--- src/rtl/cic_comp_chan_sched_pkg.sv ---
// Shared constants for the CIC-compensation channel scheduler: default sample
// width, channel count, banked-multiplier latency and the channel-index width.
package cic_comp_chan_sched_pkg;

    localparam int CIC_WIDTH   = 18;
    localparam int CIC_NCH     = 2;
    localparam int CIC_LATENCY = 3;

    // Channel index width; never narrower than one bit so a 1-channel select still exists.
    function automatic int chan_w(input int n);
        return (n > 2) ? $clog2(n) : 1;
    endfunction

endpackage

--- src/rtl/cic_comp_chan_sched_rr_arbiter.sv ---
// Combinational round-robin arbiter: the first requester strictly after ptr
// (wrapping modulo NCH) wins, so the last winner has the lowest priority.
module cic_comp_chan_sched_rr_arbiter
    import cic_comp_chan_sched_pkg::*;
#(
    parameter int  NCH = CIC_NCH,
    localparam int CHW = chan_w(NCH)
) (
    input  logic [NCH-1:0] req,
    input  logic [CHW-1:0] ptr,
    output logic [NCH-1:0] gnt_oh,
    output logic [CHW-1:0] gnt_idx,
    output logic           gnt_any
);

    function automatic logic [CHW-1:0] cand_idx(input logic [CHW-1:0] base, input int off);
        return CHW'((int'(base) + off) % NCH);
    endfunction

    // Walk from the farthest candidate to the nearest so the nearest pending one overwrites.
    always_comb begin
        gnt_oh  = '0;
        gnt_idx = '0;
        gnt_any = 1'b0;
        for (int i = NCH; i >= 1; i--) begin
            if (req[cand_idx(ptr, i)]) begin
                gnt_oh                   = '0;
                gnt_oh[cand_idx(ptr, i)] = 1'b1;
                gnt_idx                  = cand_idx(ptr, i);
                gnt_any                  = 1'b1;
            end
        end
    end

endmodule

--- src/rtl/cic_comp_chan_sched.sv ---
// Shares one CIC-compensation datapath between NCH decimated streams: buffers one
// sample per channel, issues round-robin and routes each result back by tag.
module cic_comp_chan_sched
    import cic_comp_chan_sched_pkg::*;
#(
    parameter int  NCH     = CIC_NCH,
    parameter int  WIDTH   = CIC_WIDTH,
    parameter int  LATENCY = CIC_LATENCY,
    localparam int CHW     = chan_w(NCH)
) (
    input  logic                 clk,
    input  logic                 reset,
    input  logic                 enable,
    input  logic                 flush,
    input  logic [NCH*WIDTH-1:0] chIn,
    input  logic [NCH-1:0]       chEn,
    output logic [WIDTH-1:0]     mpyIn,
    output logic                 mpyEn,
    output logic [CHW-1:0]       mpyChSel,
    input  logic [WIDTH-1:0]     mpyOut,
    output logic [NCH*WIDTH-1:0] chOut,
    output logic [NCH-1:0]       chOutEn,
    output logic [NCH-1:0]       ovf,
    input  logic                 ovfClr
);

    logic [WIDTH-1:0]   hold_q [NCH];
    logic [WIDTH-1:0]   hold_d [NCH];
    logic [NCH-1:0]     pending_q, pending_d;
    logic [CHW-1:0]     rr_ptr_q, rr_ptr_d;
    logic               mpy_en_q, mpy_en_d;
    logic [WIDTH-1:0]   mpy_in_q, mpy_in_d;
    logic [CHW-1:0]     mpy_sel_q, mpy_sel_d;
    logic [LATENCY-1:0] tag_valid_q, tag_valid_d;
    logic [CHW-1:0]     tag_chan_q [LATENCY];
    logic [CHW-1:0]     tag_chan_d [LATENCY];
    logic [WIDTH-1:0]   ch_out_q [NCH];
    logic [WIDTH-1:0]   ch_out_d [NCH];
    logic [NCH-1:0]     ch_out_en_q, ch_out_en_d;
    logic [NCH-1:0]     ovf_q, ovf_d;

    logic [NCH-1:0]     gnt_oh;
    logic [CHW-1:0]     gnt_idx;
    logic               gnt_any;
    logic               grant;
    logic [NCH-1:0]     gnt_mask;
    logic [NCH-1:0]     capture;
    logic [NCH-1:0]     overrun;
    logic               tail_valid;
    logic [CHW-1:0]     tail_chan;

    cic_comp_chan_sched_rr_arbiter #(
        .NCH (NCH)
    ) u_arb (
        .req     (pending_q),
        .ptr     (rr_ptr_q),
        .gnt_oh  (gnt_oh),
        .gnt_idx (gnt_idx),
        .gnt_any (gnt_any)
    );

    // Issue path; flush suppresses the grant so rrPtr is left where it was.
    always_comb begin
        grant     = enable & gnt_any & ~flush;
        gnt_mask  = grant ? gnt_oh : '0;
        mpy_en_d  = grant;
        mpy_in_d  = mpy_in_q;
        mpy_sel_d = mpy_sel_q;
        rr_ptr_d  = rr_ptr_q;
        if (grant) begin
            mpy_in_d  = hold_q[gnt_idx];
            mpy_sel_d = gnt_idx;
            rr_ptr_d  = gnt_idx;
        end
    end

    assign tail_valid = tag_valid_q[LATENCY-1] & ~flush;
    assign tail_chan  = tag_chan_q[LATENCY-1];

    genvar gi;
    for (gi = 0; gi < NCH; gi++) begin : g_chan
        // A channel being granted at this edge frees its slot, so a new strobe is not an overrun.
        assign overrun[gi]     = chEn[gi] & ~flush & pending_q[gi] & ~gnt_mask[gi];
        assign capture[gi]     = chEn[gi] & ~flush & ~overrun[gi];
        assign hold_d[gi]      = capture[gi] ? chIn[gi*WIDTH +: WIDTH] : hold_q[gi];
        assign pending_d[gi]   = ~flush & (capture[gi] | (pending_q[gi] & ~gnt_mask[gi]));
        assign ovf_d[gi]       = overrun[gi] | (ovf_q[gi] & ~ovfClr);
        assign ch_out_en_d[gi] = tail_valid & (tail_chan == CHW'(gi));
        assign ch_out_d[gi]    = ch_out_en_d[gi] ? mpyOut : ch_out_q[gi];
        assign chOut[gi*WIDTH +: WIDTH] = ch_out_q[gi];
    end

    // Tag shift register mirrors the datapath pipeline one stage behind the issue register.
    assign tag_valid_d[0] = mpy_en_q & ~flush;
    assign tag_chan_d[0]  = mpy_sel_q;
    for (gi = 1; gi < LATENCY; gi++) begin : g_tag
        assign tag_valid_d[gi] = tag_valid_q[gi-1] & ~flush;
        assign tag_chan_d[gi]  = tag_chan_q[gi-1];
    end

    always_ff @(posedge clk or posedge reset) begin
        if (reset) begin
            hold_q      <= '{default: '0};
            pending_q   <= '0;
            rr_ptr_q    <= CHW'(NCH - 1);
            mpy_en_q    <= 1'b0;
            mpy_in_q    <= '0;
            mpy_sel_q   <= '0;
            tag_valid_q <= '0;
            tag_chan_q  <= '{default: '0};
            ch_out_q    <= '{default: '0};
            ch_out_en_q <= '0;
            ovf_q       <= '0;
        end else begin
            hold_q      <= hold_d;
            pending_q   <= pending_d;
            rr_ptr_q    <= rr_ptr_d;
            mpy_en_q    <= mpy_en_d;
            mpy_in_q    <= mpy_in_d;
            mpy_sel_q   <= mpy_sel_d;
            tag_valid_q <= tag_valid_d;
            tag_chan_q  <= tag_chan_d;
            ch_out_q    <= ch_out_d;
            ch_out_en_q <= ch_out_en_d;
            ovf_q       <= ovf_d;
        end
    end

    assign mpyIn    = mpy_in_q;
    assign mpyEn    = mpy_en_q;
    assign mpyChSel = mpy_sel_q;
    assign chOutEn  = ch_out_en_q;
    assign ovf      = ovf_q;

endmodule

--- config.mk ---
export PLATFORM = ihp-sg13g2
export DESIGN_NAME = cic_comp_chan_sched
export DESIGN_NICKNAME = d
export VERILOG_FILES = /design/src/rtl/cic_comp_chan_sched_pkg.sv /design/src/rtl/cic_comp_chan_sched_rr_arbiter.sv /design/src/rtl/cic_comp_chan_sched.sv
export SDC_FILE = /design/constraint.sdc
export NUM_CORES = 1
export LEC_CHECK = 0
export BUFFER_PORTS_ARGS = -buffer_cell sg13g2_buf_2
export CORE_ASPECT_RATIO = 1.1
export CORE_MARGIN = 22
export CORE_UTILIZATION = 48
export DETAILED_ROUTE_END_ITERATION = 7
export PLACE_DENSITY_LB_ADDON = 0.08
export SETUP_SLACK_MARGIN = 0.15
export SYNTH_ARGS = -nofsm -noshare
export SYNTH_HDL_FRONTEND = slang
export SYNTH_SLANG_ARGS = --single-unit
--- constraint.sdc ---
create_clock -name clk -period 2.1 [get_ports clk]
set_input_delay 0.105 -clock clk [delete_from_list [all_inputs] [get_ports clk]]
set_output_delay 0.105 -clock clk [all_outputs]
set_load 0.03 [all_outputs]
==> metrics.md, run 1 <==
| Metric | Value |
|---|---|
| Post-CTS setup buffers | `0` |
| Vias | `3079` |
| CTS tree | `done` |
| Startpoint of the worst hold path | `enable` |
| Design area | `10500 um^2` |
| Metal3 routed WL | `7140 um` |
| Nets | `621` |
| Worst setup margin | `0.782 ns` |
| End-of-flow core utilization | `64.8%` |
| Hold Path End | `mpyChSel` |
| Die outline height | `180 um` |
| Pwr per Cell Area | `472 nW/um^2` |
| Total power | `0.00497 W` |
| Die X-Extent | `167 um` |
| CP max stage delay | `0.41 ns` |
| Post-Synthesis Cells | `344` |
| Tightest Pin Transition | `0.446 ns` |
| Area share of xor/xnor cells in the synthesized design | `0%` |
| Max-fanout violation count | `1` |
| WL final | `15900 um` |
| Top-area cell type share of the netlist area | `64.1%` |
| Area grow syn2layout | `31.4%` |
| Outcome | `complete, but fails checks` |
| Post-synthesis compound-gate area fraction | `3.17%` |
| Starting Density | `49.3%` |
| Fmax achieved | `0.759 GHz` |
| Ys Warns | `1` |
| Worst reg-to-reg path cell count | `4` |
| Number of fill cells | `766` |
| Vias in the first global route | `3473` |
| Crit start category | `input port` |
| Slowest library cell on the worst path | `nand3b_1` |
| Final Cycle Share | `62.8%` |
| Remaining DRCs | `0` |
| Mux cell area share after synthesis | `16.3%` |
| Post-synthesis register bit count | `105` |
| PortBufs | `120` |
| Tap cells | `0` |
| Diodes inserted | `0` |
| CTS root buf | `buf_4` |
| Initial antenna violation count | `0` |
| Final Max Tran Viols | `0` |
| CP max FO | `8` |
| Netlist cell types | `17` |
| CP Class | `in -> reg` |
| Clk sinks | `105` |
| DPL Wire Length | `12300 um` |
| # IOs | `121` |
| Peak supply drop | `7.60 mV` |
| CTS Buffer Depth | `2` |
| Largest net degree at the start of global routing | `17` |
| Post-Place Worst Slack | `0.815 ns` |
| CP bufs+invs | `3` |
| Largest family of logic cells by synthesized area | `multiplexers` |
| GR Util All Layers | `7.41%` |
| First-pass DRT Iterations | `4` |
| Sequential share of the synthesized area | `64.1%` |
| FF-to-FF End | `hold_q[17]` |
| Final min period | `1.32 ns` |
| GP Congestion | `0.570` |
| Metal2 WL | `8640 um` |
| Avg Cell Area, Syn | `23.3 um^2` |
| Post-Syn Area | `8020 um^2` |
| Die ar. | `30000 um^2` |
| Skew final | `0.00218 ns` |
| Routed len/inst | `28.1 um` |
| First-pass GRT wire length | `24600 um` |
| Setup crit end kind | `flip-flop` |
| Post-synthesis net count | `405` |
| Hold path cells | `3` |
| Final Hold Fails | `0` |
| Share of layout cells above drive strength 1 | `24.8%` |
| ANT nets after route | `0` |
| Vias per cell | `5.45` |
| Clock transition at path regs | `0.04 ns` |
| Violated checks | `fanout limit` |
| H-Tree Level Count | `4` |
| GRT overflow | `0` |
| Leakage | `440 nW` |
| Cell taking the most area after synthesis | `dfrbpq_1` |
| Slew headroom | `82.2%` |
| Simple-Gate Fraction of Synth Area | `10.5%` |
| Cell Chain, Critical Path | `dlygate4sd3_1, buf_2, nand2b_1, nand3b_1, buf_1, mux2_1` |
| Dpl cell area | `9150 um^2` |
| Req. time, crit path | `2.31 ns` |
| # rows | `35` |
| Metal4 WL | `107 um` |
| PostCTS Resize Cnt | `0` |
| Max_cap viols | `0` |
| Reg-to-reg critical path startpoint | `rr_ptr_q` |
| Top cells by area, synth | `dfrbpq_1 64%, mux2_1 16%, or3_1 5.7%` |
| Num CTS Buffers | `17` |
| Core area | `16300 um^2` |
| Setup TNS | `0 ns` |
| Worst R2R Setup Slack | `0.84 ns` |
| Final setup violation count | `0` |
| Worst hold path class | `in -> reg` |
| Initial DRC Count | `107` |
| Later-pin clock latency in the skew report | `0.33 ns` |
| Unrepaired setup endpoints after global routing | `no` |
| Gate family responsible for the most delay along the worst path | `buffers and inverters` |
| CP arrival | `1.53 ns` |
[metrics by stage]
step,std cells,hold WS (ns)
after floorplan,344,0.184
after global placement,482,0.186
after detailed placement,482,0.187
after CTS,565,0.0639
after global routing,565,0.0572
final,565,0.0738
[cell usage in the layout, fill, tap and decap left out, types with 2 or more instances in the layout]
master           n
nand3_1         19
dlygate4sd3_1   59
or3_1           36
nor2b_1          6
inv_1           47
nand3b_1         5
nor2_1           2
a21oi_1          2
mux2_1          72
dfrbpq_1       105
buf_2          122
buf_1           37
buf_8           16
o21ai_1         26
nand2b_1         7
[cell usage after synthesis]
master / number
nor2_1: 2
nand3_1: 19
buf_1: 8
buf_8: 3
nor2b_1: 6
dfrbpq_1: 105
inv_1: 41
a21oi_1: 2
o21ai_1: 26
mux2_1: 72
nand3b_1: 5
nand2b_1: 7
buf_4: 6
nand2_1: 1
buf_2: 4
and2_1: 1
or3_1: 36
[how the worst max path moves through the flow]
stage / start / end / slack, ns / cells after the start
after floorplan: reset / chOutEn[0] / 0.87 / 1
after global placement: flush / hold_q[12] / 0.83 / 5
after detailed placement: flush / hold_q[10] / 0.81 / 5
after CTS: flush / hold_q[10] / 0.77 / 6
after global routing: flush / hold_q[8] / 0.63 / 6
final: flush / hold_q[17] / 0.78 / 6
[routing by layer]
metal | vias to the layer above | track usage [%] | part of all wire [%]
Metal4 | 0 | 0.0930 | 0.67
Metal5 | - | 0 | 0
Metal1 | 1687 | - | -
Metal2 | 1378 | 18.9 | 54
Metal3 | 14 | 11.6 | 45
[power by group]
group | internal (W) | switching [W]
clock network | 0.000585 | 0.000466
logic | 0.000334 | 0.000375
registers | 0.00310 | 0.000108
[final cells by class]
| class | instances | area [um^2] | area share, % |
|---|---|---|---|
| clock buffers | 17 | 392 | 3.72 |
| clock inverters | 7 | 38.1 | 0.362 |
| inverters | 41 | 225 | 2.13 |
| multi-input cells | 177 | 2400 | 22.8 |
| flip-flops and latches | 105 | 5140 | 48.8 |
| repair buffers | 218 | 2340 | 22.2 |
[flip-flops by register name (all words and copies together), names as in the netlist, 2 cells and up]
signal       flops
hold_q          36
chOut           36
ovf              2
tag_valid_q      3
tag_chan_d       2
pending_q        2
chOutEn          2
mpyIn           18
[worst register-to-register path: cells and delay by family, from the launching register on]
family / cells / stage delay, ns
buffers and inverters: 1 / 0.28
flip-flops: 1 / 0.22
multiplexers: 1 / 0.18
AND/OR/NAND/NOR: 2 / 0.47
[logic make-up (layout without fill, tap and decap cells)]
group / after synthesis / count (layout)
mux: 72 / 72
compound gates: 28 / 28
simple gates: 77 / 77
buf+inv: 62 / 283
flops: 105 / 105
[repair_timing]
item	CTS	global route
endpoints found under the setup margin	0	0
hold buffers	59	0
endpoints found under the hold margin	78	0
No activity file was read; power rests on OpenSTA's default activity.
==> inputs of run 2 (changes only) <==
- clock period: 2.1 -> 1.1 ns (I/O delays scaled with it)
==> run 2 against run 1 <==
Against the previous run:
- power up 92%
- die area stayed put
- the run still ends with fanout limit unresolved
- setup slack lost 0.59 ns
- cell area up 3.3%
- sequential power increased by 91%
- combinational power up 96%
- global-route usage is essentially flat
- critical endpoint is now hold_q[11]
- highest routed layer unchanged
- first-iteration DRC count stayed put
==> metrics.md, run 2 (same netlist as run 1, synthesis figures left out) <==
| Metric | Value |
|---|---|
| Outcome | `complete, but fails checks` |
| Violated checks | `fanout limit` |
| Max_cap viols | `0 (unchanged)` |
| Largest net degree at the start of global routing | `17 (unchanged)` |
| Share of layout cells above drive strength 1 | `29.7% (+4.9 points)` |
| GP Congestion | `0.576 (+0.95%)` |
| Core area | `16300 um^2 (unchanged)` |
| Die ar. | `30000 um^2 (unchanged)` |
| Vias | `3174 (+3.1%)` |
| Setup crit end kind | `flip-flop` |
| CP max FO | `8 (unchanged)` |
| CTS tree | `done` |
| H-Tree Level Count | `4 (unchanged)` |
| Worst setup margin | `0.188 ns (-0.594 ns)` |
| Internal power | `0.00771 W (+92%)` |
| Starting Density | `49.3% (unchanged)` |
| First-pass GRT wire length | `24700 um (+0.52%)` |
| # rows | `35 (unchanged)` |
| Peak supply drop | `9.35 mV (+23%)` |
| Gate family responsible for the most delay along the worst path | `buffers and inverters` |
| ANT nets after route | `0 (unchanged)` |
| Sw frac | `19.2% (+0.15 points)` |
| Final Cycle Share | `82.9%` |
| Fmax achieved | `1.10 GHz` |
| GRT overflow | `0 (unchanged)` |
| Leakage | `428 nW (-2.8%)` |
| Tap cells | `0 (unchanged)` |
| CP arrival | `1.14 ns (-0.39 ns)` |
| Pwr per Cell Area | `877 nW/um^2 (+86%)` |
| Clock transition at path regs | `0.04 ns (about the same)` |
| Worst hold path class | `in -> reg` |
| Worst R2R Setup Slack | `0.19 ns (-0.65 ns)` |
| CP Class | `reg -> reg` |
| Die outline height | `180 um (unchanged)` |
| Crit start category | `flip-flop` |
| Area grow syn2layout | `35.7%` |
| Slowest library cell on the worst path | `dfrbpq_2` |
| Final setup violation count | `0 (unchanged)` |
| Remaining DRCs | `0 (unchanged)` |
| Slew headroom | `90.8% (+8.6 points)` |
| Clk sinks | `105 (unchanged)` |
| Diodes inserted | `0 (unchanged)` |
| CTS root buf | `buf_4` |
| Unrepaired setup endpoints after global routing | `yes` |
| Seq. cell area | `5150 um^2 (+0.11%)` |
| Req. time, crit path | `1.32 ns (-0.99 ns)` |
| Multi-input logic area | `2420 um^2 (+0.83%)` |
| Tightest Pin Transition | `0.230 ns (-0.216 ns)` |
| Initial antenna violation count | `0 (unchanged)` |
| CP max stage delay | `0.23 ns (-0.18 ns)` |
| CP bufs+invs | `2 (-1)` |
| Gate power share | `14.6% (+0.3 points)` |
| PortBufs | `120 (unchanged)` |
| Num CTS Buffers | `17 (unchanged)` |
| Routed len/inst | `27.6 um (-1.7%)` |
| Setup TNS | `0 ns (unchanged)` |
| Die X-Extent | `167 um (unchanged)` |
| First-pass DRT Iterations | `4 (unchanged)` |
| Final Hold Fails | `0 (unchanged)` |
| GR Util All Layers | `7.41% (about the same)` |
| Initial DRC Count | `107 (unchanged)` |
| # IOs | `121 (unchanged)` |
| Power share of the clock group | `21.1% (about the same)` |
| Cell Chain, Critical Path | `nand3b_1, nand3b_1, buf_4, buf_4, mux2_1` |
| Final Max Tran Viols | `0 (unchanged)` |
| Final min period | `0.912 ns` |
| Post-Place Worst Slack | `0.0899 ns (-0.725 ns)` |
| End-of-flow core utilization | `67.0% (+2.1 points)` |
| Skew final | `0.00769 ns (+0.00551 ns)` |
| Flop pwr share | `64.3% (-0.3 points)` |
| WL final | `16100 um (+1.4%)` |
| Later-pin clock latency in the skew report | `0.34 ns (about the same)` |
| Commonest non-fill, non-tap cell in the layout | `buf_2` |
| P_sw | `0.00184 W (+94%)` |
| Vias in the first global route | `3547 (+2.1%)` |
| Commonest non-fill, non-tap cells in the layout | `133 x buf_2, 102 x dfrbpq_1, 72 x mux2_1, 62 x dlygate4sd3_1, 47 x inv_1` |
| DPL Wire Length | `12100 um (-2.1%)` |
| Number of fill cells | `762 (-0.52%)` |
| Hold_ws | `0.0790 ns (+0.00513 ns)` |
| Max-fanout violation count | `1 (unchanged)` |
| Nets | `639 (+2.9%)` |
| Vias per cell | `5.44 (about the same)` |
| CTS Buffer Depth | `2 (unchanged)` |
## run 2: cell count changes in the layout (fill, tap and decap cells not counted), sizes merged
cell / before / now
buf: 176 / 191
dlygate4sd3: 59 / 62
## run 2: timing repair
action                     in CTS  in global routing
cloned                          0                  0
gates resized for setup         7                 10
setup endpoints to repair      38                 76
hold buffers                   62                  0
setup buffers                   2                  2
hold endpoints to repair       82                  0
pin swaps                       1                  0
## run 2: worst paths after layout
kind	to	cells past startpoint	start
worst max-delay path	hold_q[11]	5	pending_q[1]
worst max register to register	hold_q[11]	5	pending_q[1]
worst min-delay path	ovf[0]	4	flush
min in group asynchronous	chOut[10]	3	reset
worst min register to register	tag_chan_d[0]	0	tag_chan_d[1]
max in group asynchronous	chOut[7]	5	reset
## run 2: per-layer routing
metal | vias to the layer above | routed length [um] | global-route usage [%]
Metal5 | - | 0 | 0
Metal4 | 0 | 66 | 0
Metal3 | 24 | 7100 | 11.3
Metal2 | 1427 | 8940 | 19.4
Metal1 | 1723 | - | -
## run 2: per-stage QoR
stage	total power [W]	std cells	cell area, um^2
after floorplan	0.00690	344	8030
after global placement	0.00742	493	9340
after detailed placement	0.00745	493	9340
after CTS	0.00960	581	10800
after global routing	0.00989	583	10900
final	0.00955	583	10900
## run 2: worst register-to-register path, delay by kind of cell, from the launching register on
family	cells	stage delay, ns
flops	1	0.23
simple gates	2	0.16
buf+inv	2	0.24
mux	1	0.17
## run 2: power by group through the flow
stage	Clock (W)	Combinational (W)	Sequential (W)
2_1_floorplan	0	0.000470	0.00643
3_3_place_gp	0	0.00124	0.00618
3_5_place_dp	0	0.00126	0.00619
4_1_cts	0.00206	0.00140	0.00614
5_1_grt	0.00220	0.00150	0.00619
6_report	0.00202	0.00139	0.00614
## run 2: cell type report
cell class                      instances  share of cell area (%)
Sequential cell                       105                    47.3
Timing Repair Buffer                  236                    24.4
Multi-Input combinational cell        177                    22.2
Clock buffer                           17                    3.60
Inverter                               41                    2.10
Clock inverter                          7                   0.350
==> inputs of run 3 (changes only) <==
- ABC_AREA: default -> 1
- CORE_UTILIZATION: 48 -> 53
- clock period: 1.1 -> 0.91 ns (I/O delays scaled with it)
==> run 3 against run 2 <==
Against the previous run:
- the run still ends with fanout limit unresolved
- critical path depth increased by 3
- count of clock-buffer cells in the layout unchanged
- via count increased by 25%
- sequential cell count unchanged
- global-route usage increased by 1.5 points
- synthesized cell count increased by 30%
- largest cell class unchanged
- largest power group unchanged
==> metrics.md, run 3 <==
| Metric | Value |
|---|---|
| Slew headroom | `90.7% (-0.13 points)` |
| Core area | `14500 um^2 (-11%)` |
| Pwr per Cell Area | `992 nW/um^2 (+13%)` |
| Unrepaired setup endpoints after global routing | `yes` |
| CP bufs+invs | `3 (+1)` |
| P_sw | `0.00235 W (+28%)` |
| Placed cells | `611 (+24%)` |
| Vias per cell | `5.55 (+1.9%)` |
| Final setup violation count | `0 (unchanged)` |
| Gate power share | `15.5% (+0.9 points)` |
| CP max FO | `8 (unchanged)` |
| Vias in the first global route | `4074 (+15%)` |
| # rows | `33 (-5.7%)` |
| Most used cell, CP | `nand2_2` |
| Crit start category | `flip-flop` |
| Outcome | `complete, but fails checks` |
| Leakage | `292 nW (-32%)` |
| Peak supply drop | `10.7 mV (+15%)` |
| Ys Warns | `1 (unchanged)` |
| Netlist cell types | `16 (-1)` |
| Worst hold path class | `in -> reg` |
| Most common cell in the netlist | `nand2_1` |
| Metal2 WL | `10700 um (+20%)` |
| Power share of the clock group | `21.0% (about the same)` |
| Final Hold Fails | `0 (unchanged)` |
| Commonest non-fill, non-tap cells in the layout | `135 x buf_2, 100 x dfrbpq_1, 91 x nand2_1, 74 x nand3_1, 59 x dlygate4sd3_1` |
| Cell taking the most area after synthesis | `dfrbpq_1` |
| CTS root buf | `buf_4` |
| Die ar. | `27700 um^2 (-7.7%)` |
| WL final | `18600 um (+15%)` |
| Tightest Pin Transition | `0.233 ns (+0.00321 ns)` |
| Max Used Layer | `Metal4` |
| Hold path cells | `5 (+1)` |
| CTS tree | `done` |
| Violated checks | `fanout limit` |
| CP Class | `reg -> reg` |
| Post-synthesis register bit count | `105 (unchanged)` |
| GP Congestion | `0.561 (-2.6%)` |
| Fmax achieved | `1.20 GHz (+9.4%)` |
| Metal3 routed WL | `7430 um (+4.6%)` |
| Die X-Extent | `161 um (-3.9%)` |
| Initial antenna violation count | `0 (unchanged)` |
| Synth cell count leaders | `134 x nand2_1, 105 x dfrbpq_1, 74 x nand3_1` |
| Design area | `11700 um^2 (+7.8%)` |
| Crit path from | `rr_ptr_q` |
| Tap cells | `0 (unchanged)` |
| Total number of cells along the worst setup path | `8 (+3)` |
| Num CTS Buffers | `17 (unchanged)` |
| PortBufs | `120 (unchanged)` |
| CTS Buffer Depth | `2 (unchanged)` |
| Final Cycle Share | `91.6% (+8.7 points)` |
| Later-pin clock latency in the skew report | `0.34 ns (about the same)` |
| Starting Density | `54.7% (+5.3 points)` |
| ANT nets after route | `0 (unchanged)` |
| Clk sinks | `105 (unchanged)` |
| Initial DRC Count | `217 (+100%)` |
| Remaining DRCs | `0 (unchanged)` |
| Max-fanout violation count | `1 (unchanged)` |
| Commonest non-fill, non-tap cell in the layout | `buf_2` |
| DPL Wire Length | `12700 um (+5.3%)` |
| Setup crit end kind | `flip-flop` |
| FF-to-FF End | `hold_q[13]` |
| CP max stage delay | `0.20 ns (-0.03 ns)` |
| Req. time, crit path | `1.13 ns (-0.19 ns)` |
| Post-Syn Area | `7950 um^2 (-0.86%)` |
| Sequential share of the synthesized area | `64.7% (+0.56 points)` |
| First-pass GRT wire length | `27600 um (+12%)` |
| Skew final | `0.00354 ns (-0.00415 ns)` |
| First-pass DRT Iterations | `4 (unchanged)` |
| Flop pwr share | `63.5% (-0.8 points)` |
| Max_cap viols | `0 (unchanged)` |
| Top cells by area, synth | `dfrbpq_1 65%, nand2_1 12%, nand3_1 8.4%` |
| Routed len/inst | `25.9 um (-6.1%)` |
| Top-area cell type share of the netlist area | `64.7% (+0.56 points)` |
| Final min period | `0.834 ns (-0.0785 ns)` |
| Largest net degree at the start of global routing | `17 (unchanged)` |
| Worst reg-to-reg path cell count | `8 (+3)` |
| Reg-to-reg critical path startpoint | `rr_ptr_q` |
| Dpl cell area | `9550 um^2 (+2.2%)` |
| Area grow syn2layout | `47.6%` |
| Die outline height | `172 um (-4.0%)` |
| Sw frac | `20.1% (+0.89 points)` |
| Post-Synthesis Cells | `448 (+30%)` |
| # IOs | `121 (unchanged)` |
| Nets | `773 (+21%)` |
| Worst R2R Setup Slack | `0.08 ns (-0.11 ns)` |
| Main flop type after synthesis | `dfrbpq_1` |
| Slowest library cell on the worst path | `dfrbpq_2` |
| Clock transition at path regs | `0.04 ns (about the same)` |
| Final Max Tran Viols | `0 (unchanged)` |
| Vias | `3978 (+25%)` |
| Gate family responsible for the most delay along the worst path | `simple AND/OR/NAND/NOR gates` |
| H-Tree Level Count | `4 (unchanged)` |
| Internal power | `0.00930 W (+21%)` |
| Diodes inserted | `0 (unchanged)` |
| Fin cells | `717 (+23%)` |
| Cell Chain, Critical Path | `inv_2, nand2_2, nand2_2, nand2_2, buf_2, buf_8, nand3_1, nand2_1` |
| GRT overflow | `0 (unchanged)` |
| Metal4 WL | `431 um (+550%)` |
| CP arrival | `1.05 ns (-0.09 ns)` |
| Number of fill cells | `537 (-30%)` |
| Post-synthesis net count | `509 (+26%)` |
| GR Util All Layers | `8.87% (+1.5 points)` |
| Worst Setup EP | `hold_q[13]` |
| Share of layout cells above drive strength 1 | `35.4% (+5.8 points)` |
| Avg Cell Area, Syn | `17.8 um^2 (-24%)` |
## run 3: layout make-up
type / count / area, um^2 / share of cell area, %
timing repair buffer: 275 / 3460 / 29.5
multi-input combinational: 282 / 2520 / 21.5
clock inverter: 7 / 38.1 / 0.325
inverter: 31 / 180 / 1.53
clock buffer: 17 / 392 / 3.34
sequential: 105 / 5150 / 43.9
## run 3: power by group through the flow
stage               sequential [W]  clock [W]  combinational (W)
finish                     0.00739    0.00245            0.00181
global route               0.00743    0.00265            0.00195
CTS                        0.00736    0.00248            0.00171
detailed placement         0.00741          0            0.00148
global placement           0.00739          0            0.00145
floorplan                  0.00770          0           0.000518
## run 3: logic make-up (layout without fill, tap and decap cells)
family / count (synthesis) / in the layout / share of synthesized area [%]
AND/OR/NAND/NOR: 239 / 239 / 24.7
flip-flops: 105 / 105 / 64.7
buffers and inverters: 61 / 330 / 5.73
AO/OA/AOI/OAI: 43 / 43 / 4.91
## run 3: worst min path at each step
stage	start	end	slack (ns)
global route	flush	chOut[12]	0.07
CTS	chEn[1]	hold_q[8]	0.07
global placement	tag_chan_d[1]	tag_chan_d[0]	0.19
detailed placement	tag_chan_d[1]	tag_chan_d[0]	0.18
finish	flush	chOut[12]	0.08
floorplan	ovfClr	ovf[1]	0.13
## run 3: per-layer routing
metal,vias up,track usage (%)
Metal1,2093,-
Metal2,1799,24.2
Metal3,86,12.7
Metal4,0,0.187
Metal5,-,0
## run 3: timing repair
action | 4_1_cts | 5_1_grt
setup buffers | 14 | 9
endpoints found under the setup margin | 93 | 100
gates resized for setup | 44 | 65
endpoints found under the hold margin | 80 | 0
hold buffers | 59 | 0
pin swaps | 7 | 19
## run 3: worst min-delay path, stage by stage
cell      delay (ns)
buf_2           0.09
nor2b_2         0.05
nand2b_2        0.05
buf_8           0.09
o21ai_1         0.05
## run 3: per-stage QoR
stage | setup TNS [ns] | utilization, % | hold WS [ns] | power [W] | setup WS (ns)
3_5_place_dp | -0.0987 | 65.6 | 0.184 | 0.00889 | -0.0215
3_3_place_gp | -0.0199 | 65.6 | 0.185 | 0.00884 | -0.00979
4_1_cts | 0 | 77.4 | 0.0698 | 0.0115 | 0.0846
5_1_grt | 0 | 80.7 | 0.0670 | 0.0120 | 0.0188
6_report | 0 | 80.7 | 0.0793 | 0.0117 | 0.0762
2_1_floorplan | 0 | - | 0.127 | 0.00822 | 0.133
